<file path="src/rtl/note2cnt.sv">
`default_nettype none
// ============================================================================
//  Module   : note2cnt
//  Purpose  : Converts a MIDI note number into the half-period count used by a
//             downstream square-wave generator running on a 1 MHz tick. The
//             note is split into octave (shift) and semitone (note index). The
//             semitone selects a lowest-octave count, which is then
//             right-shifted by the octave. The result is registered, so there
//             is exactly one clock of latency.
//  Ports    : clk_i            - system clock
//             nrst_i           - asynchronous active-low reset
//             note_i[7:0]      - MIDI note; bit 7 set means silence
//             halfCntPeriod_o  - half-period count in 1 MHz ticks; 0 = silence
//  Revision : 1.0 - initial release
// ============================================================================
module note2cnt #(
    parameter int BW = 16
) (
    input  logic          clk_i,
    input  logic          nrst_i,
    input  logic [7:0]    note_i,
    output logic [BW-1:0] halfCntPeriod_o
);

    logic [6:0]    w_note;
    logic [3:0]    w_shift;
    logic [6:0]    w_octave_base;
    logic [3:0]    w_note_index;
    logic [15:0]   w_base_cnt;
    logic [15:0]   w_shifted;
    logic [BW-1:0] w_result;
    logic [BW-1:0] r_half_cnt;

    assign w_note = note_i[6:0];

    // Divide by 12 using a threshold compare chain. The octave is the number
    // of multiples of 12 that do not exceed the note.
    always_comb begin
        w_shift = 4'd0;
        for (int k = 1; k <= 10; k++) begin
            if (w_note >= 7'(12 * k)) begin
                w_shift = 4'(k);
            end
        end
    end

    // 12 * shift is at most 120, so it fits in 7 bits.
    assign w_octave_base = {3'b000, w_shift} * 7'd12;
    assign w_note_index  = 4'(w_note - w_octave_base);

    // Lowest-octave half-period counts, round(500000 / f) for MIDI notes 0..11.
    always_comb begin
        case (w_note_index)
            4'd0:    w_base_cnt = 16'd61156;
            4'd1:    w_base_cnt = 16'd57724;
            4'd2:    w_base_cnt = 16'd54484;
            4'd3:    w_base_cnt = 16'd51426;
            4'd4:    w_base_cnt = 16'd48540;
            4'd5:    w_base_cnt = 16'd45815;
            4'd6:    w_base_cnt = 16'd43244;
            4'd7:    w_base_cnt = 16'd40817;
            4'd8:    w_base_cnt = 16'd38526;
            4'd9:    w_base_cnt = 16'd36364;
            4'd10:   w_base_cnt = 16'd34323;
            4'd11:   w_base_cnt = 16'd32396;
            default: w_base_cnt = 16'd0;
        endcase
    end

    // Each octave up halves the period. The logical shift truncates.
    assign w_shifted = w_base_cnt >> w_shift;

    // Zero-extend the 16-bit table result to the output width.
    always_comb begin
        w_result        = '0;
        w_result[15:0]  = w_shifted;
    end

    always_ff @(posedge clk_i or negedge nrst_i) begin
        if (!nrst_i) begin
            r_half_cnt <= '0;
        end else if (note_i[7]) begin
            r_half_cnt <= '0;
        end else begin
            r_half_cnt <= w_result;
        end
    end

    assign halfCntPeriod_o = r_half_cnt;

endmodule
`default_nettype wire

</file>
<file path="config.mk">
export PLATFORM = asap7
export DESIGN_NAME = note2cnt
export DESIGN_NICKNAME = d
export VERILOG_FILES = /design/src/rtl/note2cnt.sv
export SDC_FILE = /design/constraint.sdc
export NUM_CORES = 1
export LEC_CHECK = 0
export BUFFER_PORTS_ARGS = -buffer_cell BUFx2_ASAP7_75t_R
export CAP_MARGIN = 20
export CORE_MARGIN = 1.2
export CORE_UTILIZATION = 30
export CORNER = BC
export CTS_CLUSTER_DIAMETER = 15
export DETAILED_ROUTE_END_ITERATION = 7
export SLEW_MARGIN = 0
export SYNTH_ARGS = -nofsm -noshare
export SYNTH_HDL_FRONTEND = slang
export SYNTH_SLANG_ARGS = --single-unit
export TNS_END_PERCENT = 5
</file>
<file path="constraint.sdc">
# times in ps, capacitances in fF
create_clock -name clk_i -period 670 [get_ports clk_i]
set_clock_uncertainty 5 [all_clocks]
set_input_delay 33.5 -clock clk_i [delete_from_list [all_inputs] [get_ports clk_i]]
set_output_delay 33.5 -clock clk_i [all_outputs]
set_load 3 [all_outputs]
</file>
==> reports/metrics.json, run 1 <==
{
  "outcome": {
    "outcome": "finished clean"
  },
  "cells_and_area": {
    "largest_register_ff_count": 16,
    "area_delta_synth_final_pct": 8.97,
    "final_util": 0.339,
    "count_of_non_filler_cells_in_the_finished_layout": 402,
    "finish.net_count": 335,
    "share_of_post_route_cells_with_drive_strength_above_1": 0.349,
    "mostFrequentLayoutCell": "INVx1",
    "antenna_cells_inserted": 0,
    "stdcell_area_um2": 38.6,
    "final_cell_mix": "INVx1, BUFx2, AO21x1"
  },
  "routing": {
    "wl_per_cell_um": 2.10,
    "wl_um": 846,
    "remaining_drc_errors": 0,
    "routed_via_density": 7.54,
    "routed-via-count": 3033,
    "drt_first_iter_violations": 115,
    "ant_nets": 0,
    "detail_route.first_pass.iterations": 4
  },
  "clocking": {
    "inserted_clock_buffers": 3,
    "path_clk_slew_ps": 13,
    "clk_path_buf_depth": 2,
    "cts_setup_buffers": 0,
    "clock_tree.root_cell": "BUFx4",
    "clkSinkCount": 16,
    "tritoncts": "done",
    "cts.htree.levels": 1
  },
  "yosys": {
    "mean_cell_area_of_the_mapped_netlist_um2": 0.116,
    "synth_seq_cells": 16,
    "yosysSeqAreaShare": 0.171,
    "synth_async_sr_flop_share": 1.00,
    "synth-main-ff-cell": "DFFASRHQNx1",
    "synthCells": 305,
    "post_synth_instance_area_um2": 35.4,
    "yosys.cell_types.count": 40,
    "yosysWarnings": 1
  },
  "critical_path": {
    "critPathLaunchType": "input pin",
    "crit_fanout": 31,
    "critical_path_s_top_delay_family": "compound AO/OA/AOI/OAI gates",
    "worst_setup_path_end_kind": "flip-flop",
    "worst-endpoint-arrival_ps": 360,
    "path_class": "in2reg",
    "crit_buf_inv": 2,
    "worst-endpoint-required_ps": 688,
    "dominant_cell_type_by_count_on_the_critical_path": "AO32x1",
    "slowest_cp_cell": "OR3x1",
    "worstPathCellList": "BUFx2 > INVx1 > OA21x2 > NOR3x1 > OR3x1 > AO32x1 > AO211x2 > AO32x1 > AOI21x1",
    "crit_path_max_incr_delay_ps": 68
  },
  "power": {
    "max-vdd-ir-drop_mv": 1.74,
    "power-per-cell-area_nw_per_um2": 4140,
    "power_leakage_nw": 21.3
  },
  "placement": {
    "placedCellCount": 397,
    "number_of_buffers_inserted_by_port_buffering": 25,
    "half_perimeter_wire_length_after_detailed_placement_um": 632,
    "detailed_place.area_um2": 38.1,
    "gpl.final_weighted_congestion": 0.614
  },
  "floorplanning": {
    "i_o_pin_cnt": 26,
    "fp-row-count": 39,
    "initial_utilization": 0.312,
    "dieHeight_um": 13.3,
    "core_area_um2": 114,
    "die_x_um": 13.3,
    "die_area_um2": 176
  },
  "sta": {
    "tightest_slew_ps": 127,
    "period_needed_ps": 342,
    "endpoints_failing_hold": 0,
    "rsz0062_at_grt": "no",
    "relSlewSlack": 0.604,
    "finalSetupViolCount": 0,
    "timing.fmax_ghz": 2.93,
    "slew_viol_final": 0,
    "fin_tns_setup_ps": 0,
    "layout_worst_path_cycle_share": 0.510
  },
  "global_routing": {
    "global_route.overflow_total": 0,
    "vias_in_the_first_global_route": 2593,
    "grt.total_usage": 0.0554,
    "grt_start_max_net_pins": 32,
    "grt_first_pass_wirelength_mm": 1.33
  },
  "hold_path": {
    "hold_path_class": "in2async"
  },
  "run": {
    "cap_viol_max_count": 0
  }
}
layer usage:
| layer | GRT usage | part of all wire | wire (µm) | vias up |
|---|---|---|---|---|
| M1 | - | - | - | 1160 |
| M2 | 0.144 | 0.42 | 352 | 1646 |
| M3 | 0.107 | 0.47 | 400 | 223 |
| M4 | 0.00869 | 0.11 | 89 | 4 |
| M5 | 0.00757 | 0.0035 | 3 | 0 |
| M6 | 0 | 0 | 0 | 0 |
| M7 | 0 | 0 | 0 | - |
cells in the mapped netlist (8+ instances only):
master / instances / area [µm²]
OR4x1: 8 / 0.816
OA21x2: 20 / 2.04
BUFx2: 18 / 1.31
DFFASRHQNx1: 16 / 6.07
OR2x2: 8 / 0.700
AO21x1: 25 / 2.19
AOI21x1: 8 / 0.933
INVx1: 27 / 1.18
AND4x1: 13 / 1.33
AND2x2: 17 / 1.49
OA211x2: 14 / 1.63
AND3x1: 16 / 1.40
AO221x1: 10 / 1.46
NAND2x1: 19 / 1.66
OR3x1: 19 / 1.66
metrics by stage:
stage	total power [W]	setup slack, ps	hold WS, ps
6_report	0.000160	328	6.78
5_1_grt	0.000165	322	7.01
4_1_cts	0.000160	338	7.18
3_5_place_dp	0.000132	299	34.0
3_3_place_gp	0.000131	304	33.9
2_1_floorplan	0.000120	408	11.6
what timing repair did:
item | in CTS | in global routing
hold buffers | 1 | 0
endpoints found under the hold margin | 16 | 0
endpoints found under the setup margin | 0 | 0
resized for setup | 0 | 0
layout make-up:
type                    count  area, µm²
well taps                  78       2.27
tie cells                  16      0.700
multi-input cells         234       26.0
repair buffers             26       1.90
flip-flops and latches     16       6.07
clock buffers               4      0.481
fillers                   549       75.1
inverters                  28       1.24
cell families (layout without fill, tap and decap cells):
logic type / count (synthesis) / in the layout / share of synthesized area
buffers and inverters: 54 / 58 / 0.0951
AO/OA/AOI/OAI: 117 / 117 / 0.416
adder cells (fa/ha/maj): 1 / 1 / 0.00370
XOR/XNOR: 5 / 5 / 0.0226
AND/OR/NAND/NOR: 111 / 111 / 0.291
other: 1 / 16 / 0.00123
flip-flops: 16 / 16 / 0.171
where the power goes:
group / switching (W) / internal [W]
Combinational: 0.0000558 / 0.0000438
Clock: 0.0000105 / 0.0000174
Sequential: 0.00000116 / 0.0000313
how the worst max path moves through the flow:
stage,depth (start not counted),slack (ps),endpoint,startpoint
floorplan,10,408,halfCntPeriod_o[7]$_DFF_PN0_,note_i[4]
global placement,9,304,halfCntPeriod_o[7]$_DFF_PN0_,note_i[2]
detailed placement,9,299,halfCntPeriod_o[7]$_DFF_PN0_,note_i[2]
CTS,9,338,halfCntPeriod_o[7]$_DFF_PN0_,note_i[2]
global route,9,322,halfCntPeriod_o[7]$_DFF_PN0_,note_i[2]
finish,9,328,halfCntPeriod_o[7]$_DFF_PN0_,note_i[2]
Note: power is estimated with default switching activity, not from simulation.
==> inputs of run 2 (changes only) <==
--- a/config.mk
+++ b/config.mk
@@ -5,6 +5,7 @@
 export SDC_FILE = /design/constraint.sdc
 export NUM_CORES = 1
 export LEC_CHECK = 0
+export ABC_AREA = 1
 export BUFFER_PORTS_ARGS = -buffer_cell BUFx2_ASAP7_75t_R
 export CAP_MARGIN = 20
 export CORE_MARGIN = 1.2
==> constraint.sdc (replaced) <==
# times in ps, capacitances in fF
create_clock -name clk_i -period 345 [get_ports clk_i]
set_clock_uncertainty 5 [all_clocks]
set_input_delay 17.25 -clock clk_i [delete_from_list [all_inputs] [get_ports clk_i]]
set_output_delay 17.25 -clock clk_i [all_outputs]
set_load 3 [all_outputs]
==> reports/metrics.json, run 2 <==
{
  "routing": {
    "detail_route.first_pass.iterations": {"value": 4, "change": "unchanged"},
    "wl": {"value": 642, "unit": "µm", "change": "was 846 µm"},
    "ant_nets": {"value": 0, "change": "unchanged"},
    "m3_length": {"value": 325, "unit": "µm", "change": "was 400 µm"},
    "wl_m4": {"value": 29, "unit": "µm", "change": "was 89 µm"},
    "remaining_drc_errors": {"value": 0, "change": "unchanged"},
    "drt_first_iter_violations": {"value": 30, "change": "was 115"},
    "routed_via_density": {"value": 5.91, "change": "was 7.54"},
    "routed-via-count": {"value": 2499, "change": "was 3,033"},
    "wl_per_cell": {"value": 1.52, "unit": "µm", "change": "was 2.10 µm"},
    "m2Wirelength": {"value": 270, "unit": "µm", "change": "was 352 µm"}
  },
  "cells_and_area": {
    "area_delta_synth_final": {"value": 12.2, "unit": "%", "change": "was 8.97%"},
    "count_of_non_filler_cells_in_the_finished_layout": {"value": 423, "change": "was 402"},
    "antenna_cells_inserted": {"value": 0, "change": "unchanged"},
    "finish.net_count": {"value": 357, "change": "was 335"},
    "final_cell_mix": {"value": "OAI21x1, AOI21x1, INVx1", "change": "was INVx1, BUFx2, AO21x1"},
    "mostFrequentLayoutCell": {"value": "OAI21x1", "change": "was INVx1"},
    "share_of_post_route_cells_with_drive_strength_above_1": {"value": 0.200, "change": "was 0.349"},
    "largest_register_ff_count": {"value": 16, "change": "unchanged"},
    "final_util": {"value": 0.348, "change": "was 0.339"}
  },
  "global_routing": {
    "grt.total_usage": {"value": 0.0453, "change": "was 0.0554"},
    "grt_start_max_net_pins": {"value": 21, "change": "was 32"},
    "global_route.overflow_total": {"value": 0, "change": "unchanged"},
    "grt_first_pass_wirelength": {"value": 1.11, "unit": "mm", "change": "was 1.33 mm"},
    "vias_in_the_first_global_route": {"value": 2356, "change": "was 2,593"}
  },
  "power": {
    "clockPowerShare": {"value": 0.107, "change": "was 0.174"},
    "p_seq_frac": {"value": 0.177, "change": "was 0.203"},
    "power-per-cell-area": {"value": 9390, "unit": "nW/µm²", "change": "was 4140 nW/µm²"},
    "power_leakage": {"value": 19.4, "unit": "nW", "change": "was 21.3 nW"},
    "switchingPower": {"value": 0.000202, "unit": "W", "change": "was 0.0000674 W"},
    "combPwrFrac": {"value": 0.716, "change": "was 0.623"},
    "power.share.switching": {"value": 0.544, "change": "was 0.422"},
    "max-vdd-ir-drop": {"value": 3.84, "unit": "mV", "change": "was 1.74 mV"},
    "power.internal": {"value": 0.000170, "unit": "W", "change": "was 0.0000924 W"}
  },
  "floorplanning": {
    "initial_utilization": {"value": 0.310, "change": "was 0.312"},
    "dieHeight": {"value": 13.2, "unit": "µm", "change": "was 13.3 µm"},
    "i_o_pin_cnt": {"value": 26, "change": "unchanged"},
    "core_area": {"value": 114, "unit": "µm²", "change": "unchanged"},
    "die_area": {"value": 175, "unit": "µm²", "change": "was 176 µm²"},
    "fp-row-count": {"value": 39, "change": "unchanged"},
    "die_x": {"value": 13.2, "unit": "µm", "change": "was 13.3 µm"}
  },
  "yosys": {
    "synth.top_cells.by_area": {"value": "OAI21x1, AOI21x1, DFFASRHQNx1", "change": "was DFFASRHQNx1, AO21x1, OA21x2"},
    "yosys.cell_count.top_type": {"value": "OAI21x1", "change": "was INVx1"},
    "post_synth_fa_ha_maj_area_fraction": {"value": 0, "change": "was 0.00370"},
    "yosysWarnings": {"value": 1, "change": "unchanged"},
    "synth_compound_area_frac": {"value": 0.412, "change": "was 0.416"},
    "largest_family_of_logic_cells_by_synthesized_area": {"value": "compound AO/OA/AOI/OAI gates", "change": "unchanged"},
    "netlist.top_cell.by_area": {"value": "OAI21x1", "change": "was DFFASRHQNx1"},
    "post_synth_and_or_nand_nor_area_fraction": {"value": 0.291, "change": "about the same"},
    "synthCells": {"value": 308, "change": "was 305"},
    "post_synth_instance_area": {"value": 35.3, "unit": "µm²", "change": "was 35.4 µm²"},
    "synth_async_sr_flop_share": {"value": 1.00, "change": "unchanged"},
    "mean_cell_area_of_the_mapped_netlist": {"value": 0.115, "unit": "µm²", "change": "was 0.116 µm²"},
    "synth_xor_area_frac": {"value": 0.0136, "change": "was 0.0226"},
    "netlist_top_cells_count": {"value": "OAI21x1, AOI21x1, INVx1", "change": "was INVx1, AO21x1, OA21x2"},
    "yosysSeqAreaShare": {"value": 0.172, "change": "was 0.171"},
    "yosys.cell_types.count": {"value": 27, "change": "was 40"},
    "synth-main-ff-cell": {"value": "DFFASRHQNx1", "change": "unchanged"},
    "yosysTopAreaCellShare": {"value": 0.192, "change": "was 0.171"},
    "synth_seq_cells": {"value": 16, "change": "unchanged"}
  },
  "placement": {
    "half_perimeter_wire_length_after_detailed_placement": {"value": 570, "unit": "µm", "change": "was 632 µm"},
    "placedCellCount": {"value": 417, "change": "was 397"},
    "gpl.final_weighted_congestion": {"value": 0.573, "change": "was 0.614"},
    "number_of_buffers_inserted_by_port_buffering": {"value": 25, "change": "unchanged"}
  },
  "clocking": {
    "cts.htree.levels": {"value": 1, "change": "unchanged"},
    "clkSinkCount": {"value": 16, "change": "unchanged"},
    "clock_tree.root_cell": {"value": "BUFx4", "change": "unchanged"},
    "clk_path_buf_depth": {"value": 2, "change": "unchanged"},
    "tritoncts": {"value": "done", "change": "unchanged"},
    "path_clk_slew": {"value": 13, "unit": "ps", "change": "about the same"},
    "post_cts_resize_count": {"value": 0, "change": "unchanged"},
    "inserted_clock_buffers": {"value": 3, "change": "unchanged"}
  },
  "critical_path": {
    "crit_fanout": {"value": 13, "change": "was 31"},
    "path_class": {"value": "in2reg", "change": "unchanged"},
    "critical_path_s_top_delay_family": {"value": "simple AND/OR/NAND/NOR gates", "change": "was compound AO/OA/AOI/OAI gates"},
    "worst-endpoint-required": {"value": 363, "unit": "ps", "change": "was 688 ps"},
    "slowest_cp_cell": {"value": "XOR2x2", "change": "was OR3x1"},
    "critical_path_depth": {"value": 14, "change": "was 9"},
    "worstPathCellList": {"value": "BUFx2 > AND2x4 > INVx5 > NOR2x1 > NOR2x1 > XOR2x2 > XOR2x2 > NAND2x1 > INVx1 > OAI21x1 > AOI21x1 > OAI21x1 > NAND2x1 > NOR2x2", "change": "was BUFx2 > INVx1 > OA21x2 > NOR3x1 > OR3x1 > AO32x1 > AO211x2 > AO32x1 > AOI21x1"},
    "crit_buf_inv": {"value": 3, "change": "was 2"},
    "worst_setup_path_end_kind": {"value": "flip-flop", "change": "unchanged"},
    "critPathLaunchType": {"value": "input pin", "change": "unchanged"},
    "worst-endpoint-arrival": {"value": 294, "unit": "ps", "change": "was 360 ps"},
    "crit_path_max_incr_delay": {"value": 44, "unit": "ps", "change": "was 68 ps"}
  },
  "sta": {
    "period_needed_ps": 276,
    "endpoints_failing_hold": {"value": 0, "change": "unchanged"},
    "relSlewSlack": {"value": 0.748, "change": "was 0.604"},
    "rsz0062_at_grt": {"value": "no", "change": "unchanged"},
    "tightest_slew": {"value": 80.6, "unit": "ps", "change": "was 127 ps"},
    "layout_worst_path_cycle_share": 0.799,
    "slew_viol_final": {"value": 0, "change": "unchanged"},
    "fin_tns_setup": {"value": 0, "unit": "ps", "change": "unchanged"},
    "finalSetupViolCount": {"value": 0, "change": "unchanged"},
    "timing.fmax_ghz": 3.63
  },
  "outcome": {
    "outcome": {"value": "finished clean", "change": "unchanged"}
  },
  "run": {
    "cap_viol_max_count": {"value": 0, "change": "unchanged"}
  },
  "hold_path": {
    "hold_path_class": {"value": "in2async", "change": "unchanged"}
  }
}
==> run 2: path summary, 6_finish.rpt <==
path,from,endpoint,slack [ps]
min in group clk_i,note_i[7],halfCntPeriod_o[6]$_DFF_PN0_,11
max in group asynchronous,nrst_i,halfCntPeriod_o[4]$_DFF_PN0_,322
worst max-delay path,note_i[6],halfCntPeriod_o[0]$_DFF_PN0_,69
worst min-delay path,nrst_i,halfCntPeriod_o[12]$_DFF_PN0_,4
==> run 2: timing repair <==
item | CTS | global route
hold endpoints to repair | 17 | 0
hold buffers | 3 | 0
setup buffers | 0 | 0
==> run 2: kinds of logic after synthesis <==
kind of cell,Yosys count
compound gates,127
xor+xnor,3
buf+inv,65
flops,16
other cells,1
simple gates,96
==> run 2: cell type report <==
cell class,count,area [µm²]
well taps,78,2.27
multi-input cells,226,25.3
repair buffers,36,2.74
fillers,591,74.1
flip-flops and latches,16,6.07
tie cells,16,0.700
inverters,48,2.22
clock buffers,3,0.306
==> run 2: worst min-delay path, cell delays in order <==
cell,delay (ps)
BUFx2,10
BUFx2,11
BUFx2,28
==> run 2: metal layers <==
| metal | global-route usage | part of all wire | vias up |
|---|---|---|---|
| M4 | 0.00691 | 0.045 | 10 |
| M7 | 0 | 0 | - |
| M6 | 0 | 0 | 0 |
| M1 | - | - | 1064 |
| M3 | 0.0924 | 0.51 | 64 |
| M2 | 0.109 | 0.42 | 1361 |
| M5 | 0.0112 | 0.025 | 0 |
==> run 2: per-stage QoR <==
step / hold WS [ps] / setup WS [ps] / area (µm²) / power (W)
floorplan: -4.65 / 70.6 / 35.9 / 0.000306
global route: 5.02 / 55.7 / 39.6 / 0.000389
finish: 3.52 / 69.4 / 39.6 / 0.000372
CTS: 3.27 / 71.6 / 39.6 / 0.000374
detailed placement: 18.0 / 33.0 / 39.1 / 0.000334
global placement: 17.8 / 35.3 / 39.1 / 0.000333
==> run 2: power by group through the flow <==
| stage | clock network, W | registers, W | logic (W) |
|---|---|---|---|
| final | 0.0000397 | 0.0000657 | 0.000266 |
| after global routing | 0.0000423 | 0.0000662 | 0.000280 |
| after CTS | 0.0000406 | 0.0000658 | 0.000268 |
| after detailed placement | 0 | 0.0000670 | 0.000267 |
| after global placement | 0 | 0.0000670 | 0.000266 |
| after floorplan | 0 | 0.0000667 | 0.000239 |
==> inputs of run 3 (changes only) <==
==> constraint.sdc (replaced) <==
# times in ps, capacitances in fF
create_clock -name clk_i -period 259 [get_ports clk_i]
set_clock_uncertainty 5 [all_clocks]
set_input_delay 12.95 -clock clk_i [delete_from_list [all_inputs] [get_ports clk_i]]
set_output_delay 12.95 -clock clk_i [all_outputs]
set_load 3 [all_outputs]
==> reports/metrics.json, run 3 (synthesis results as in run 2) <==
{
  "critical_path": {
    "crit_path_max_incr_delay": {"value": 41, "unit": "ps", "change": "was 44 ps"},
    "worstPathCellList": {"value": "BUFx2 > INVx1 > NAND2x1 > AOI21x1 > AO21x1 > NOR2x1 > XOR2x2 > INVx2 > XOR2x2 > OAI21x1 > NAND2x1 > AOI21x1 > NOR2x1 > OAI21x1 > NOR2x2", "change": "was BUFx2 > AND2x4 > INVx5 > NOR2x1 > NOR2x1 > XOR2x2 > XOR2x2 > NAND2x1 > INVx1 > OAI21x1 > AOI21x1 > OAI21x1 > NAND2x1 > NOR2x2"},
    "worst_setup_path_end_kind": {"value": "flip-flop", "change": "unchanged"},
    "worst-endpoint-arrival": {"value": 256, "unit": "ps", "change": "was 294 ps"},
    "critPathLaunchType": {"value": "input pin", "change": "unchanged"},
    "path_class": {"value": "in2reg", "change": "unchanged"},
    "worst-endpoint-required": {"value": 277, "unit": "ps", "change": "was 363 ps"},
    "slowest_cp_cell": {"value": "XOR2x2", "change": "unchanged"},
    "critical_path_s_top_delay_family": {"value": "compound AO/OA/AOI/OAI gates", "change": "was simple AND/OR/NAND/NOR gates"},
    "crit_fanout": {"value": 9, "change": "was 13"},
    "crit_buf_inv": {"value": 3, "change": "unchanged"}
  },
  "cells_and_area": {
    "finish.net_count": {"value": 398, "change": "was 357"},
    "mostFrequentLayoutCell": {"value": "OAI21x1", "change": "unchanged"},
    "antenna_cells_inserted": {"value": 0, "change": "unchanged"},
    "largest_register_ff_count": {"value": 16, "change": "unchanged"},
    "fillCellCount": {"value": 588, "change": "was 591"},
    "stdcell_area": {"value": 44.0, "unit": "µm²", "change": "was 39.6 µm²"},
    "share_of_post_route_cells_with_drive_strength_above_1": {"value": 0.292, "change": "was 0.200"},
    "area_delta_synth_final": {"value": 24.8, "unit": "%", "change": "was 12.2%"},
    "final_cell_mix": {"value": "OAI21x1, AOI21x1, INVx1", "change": "unchanged"},
    "final_util": {"value": 0.387, "change": "was 0.348"}
  },
  "run": {
    "cap_viol_max_count": {"value": 0, "change": "unchanged"}
  },
  "placement": {
    "half_perimeter_wire_length_after_detailed_placement": {"value": 605, "unit": "µm", "change": "was 570 µm"},
    "gpl.final_weighted_congestion": {"value": 0.537, "change": "was 0.573"},
    "detailed_place.area": {"value": 43.3, "unit": "µm²", "change": "was 39.1 µm²"},
    "number_of_buffers_inserted_by_port_buffering": {"value": 25, "change": "unchanged"}
  },
  "sta": {
    "relSlewSlack": {"value": 0.768, "change": "was 0.748"},
    "rsz0062_at_grt": {"value": "no", "change": "unchanged"},
    "layout_worst_path_cycle_share": 0.919,
    "finalSetupViolCount": {"value": 0, "change": "unchanged"},
    "tightest_slew": {"value": 74.4, "unit": "ps", "change": "was 80.6 ps"},
    "slew_viol_final": {"value": 0, "change": "unchanged"},
    "endpoints_failing_hold": {"value": 0, "change": "unchanged"},
    "period_needed_ps": 238,
    "timing.fmax_ghz": 4.20
  },
  "floorplanning": {
    "die_x": {"value": 13.2, "unit": "µm", "change": "unchanged"},
    "die_area": {"value": 175, "unit": "µm²", "change": "unchanged"},
    "i_o_pin_cnt": {"value": 26, "change": "unchanged"},
    "fp-row-count": {"value": 39, "change": "unchanged"},
    "dieHeight": {"value": 13.2, "unit": "µm", "change": "unchanged"},
    "core_area": {"value": 114, "unit": "µm²", "change": "unchanged"},
    "initial_utilization": {"value": 0.310, "change": "unchanged"}
  },
  "routing": {
    "m3_length": {"value": 350, "unit": "µm", "change": "was 325 µm"},
    "ant_nets": {"value": 0, "change": "unchanged"},
    "wl": {"value": 667, "unit": "µm", "change": "was 642 µm"},
    "wl_m4": {"value": 28, "unit": "µm", "change": "was 29 µm"},
    "detail_route.first_pass.iterations": {"value": 3, "change": "was 4"},
    "routed-via-count": {"value": 2654, "change": "was 2,499"},
    "m2Wirelength": {"value": 269, "unit": "µm", "change": "was 270 µm"},
    "routed_via_density": {"value": 5.71, "change": "was 5.91"},
    "drt_first_iter_violations": {"value": 18, "change": "was 30"},
    "wl_per_cell": {"value": 1.43, "unit": "µm", "change": "was 1.52 µm"},
    "remaining_drc_errors": {"value": 0, "change": "unchanged"}
  },
  "clocking": {
    "clock_tree.root_cell": {"value": "BUFx4", "change": "unchanged"},
    "tritoncts": {"value": "done", "change": "unchanged"},
    "cts_setup_buffers": {"value": 0, "change": "unchanged"},
    "inserted_clock_buffers": {"value": 3, "change": "unchanged"},
    "path_clk_slew": {"value": 13, "unit": "ps", "change": "about the same"},
    "clkSinkCount": {"value": 16, "change": "unchanged"},
    "cts.htree.levels": {"value": 1, "change": "unchanged"},
    "post_cts_resize_count": {"value": 0, "change": "unchanged"},
    "clk_path_buf_depth": {"value": 2, "change": "unchanged"}
  },
  "global_routing": {
    "global_route.overflow_total": {"value": 0, "change": "unchanged"},
    "grt.total_usage": {"value": 0.0484, "change": "was 0.0453"},
    "grt_first_pass_wirelength": {"value": 1.17, "unit": "mm", "change": "was 1.11 mm"},
    "vias_in_the_first_global_route": {"value": 2585, "change": "was 2,356"},
    "grt_start_max_net_pins": {"value": 20, "change": "was 21"}
  },
  "hold_path": {
    "hold_path_class": {"value": "in2reg", "change": "was in2async"}
  },
  "power": {
    "power-per-cell-area": {"value": 12900, "unit": "nW/µm²", "change": "was 9390 nW/µm²"},
    "power_leakage": {"value": 23.5, "unit": "nW", "change": "was 19.4 nW"},
    "max-vdd-ir-drop": {"value": 5.73, "unit": "mV", "change": "was 3.84 mV"}
  },
  "outcome": {
    "outcome": {"value": "finished clean", "change": "unchanged"}
  }
}
-- run 3: changes by cell type in the layout (fill, tap and decap cells not counted), sizes merged --
cell and delta:
BUF +42
-- run 3: path summary, 6_finish.rpt --
path	end	slack, ps	startpoint	cells after the start
min in group asynchronous	halfCntPeriod_o[15]$_DFF_PN0_	9	nrst_i	4
setup / recovery	halfCntPeriod_o[0]$_DFF_PN0_	21	note_i[5]	15
max in group asynchronous	halfCntPeriod_o[3]$_DFF_PN0_	229	nrst_i	4
hold / removal	halfCntPeriod_o[6]$_DFF_PN0_	6	note_i[7]	5
-- run 3: timing repair --
item | in CTS | in global routing
hold buffers | 4 | 0
setup endpoints to repair | 0 | 0
endpoints found under the hold margin | 20 | 0
-- run 3: layer usage --
metal  track usage  vias to the layer above  share of wire
M1               -                     1147              -
M2           0.109                     1420           0.40
M3           0.105                       74           0.52
M4         0.00557                       13          0.042
M5          0.0122                        0          0.027
M6               0                        0              0
M7               0                        -              0
-- run 3: layout make-up --
class | instances | area, µm² | share of cell area
multi-input combinational | 226 | 25.4 | 0.577
tie | 16 | 0.700 | 0.0159
inverter | 48 | 2.27 | 0.0517
sequential | 16 | 6.07 | 0.138
timing repair buffer | 77 | 6.84 | 0.155
tap | 78 | 2.27 | 0.0517
clock buffer | 4 | 0.481 | 0.0109
-- run 3: per-stage QoR --
step	cells	power [W]	TNS, ps	hold slack, ps	worst slack (ps)
after global routing	465	0.000592	0	7.33	9.38
after CTS	465	0.000572	0	5.88	22.2
after floorplan	323	0.000411	-14.2	-8.95	-4.59
final	465	0.000568	0	6.44	21.1
after global placement	457	0.000496	-103	13.2	-12.8
after detailed placement	457	0.000499	-150	13.3	-16.2
-- run 3: power breakdown --
part / leakage, nW / internal [W] / switching (W)
clock: 0.381 / 0.0000449 / 0.0000267
combinational: 21.3 / 0.000157 / 0.000252
sequential: 1.75 / 0.0000841 / 0.00000335
total: 23.5 / 0.000286 / 0.000282
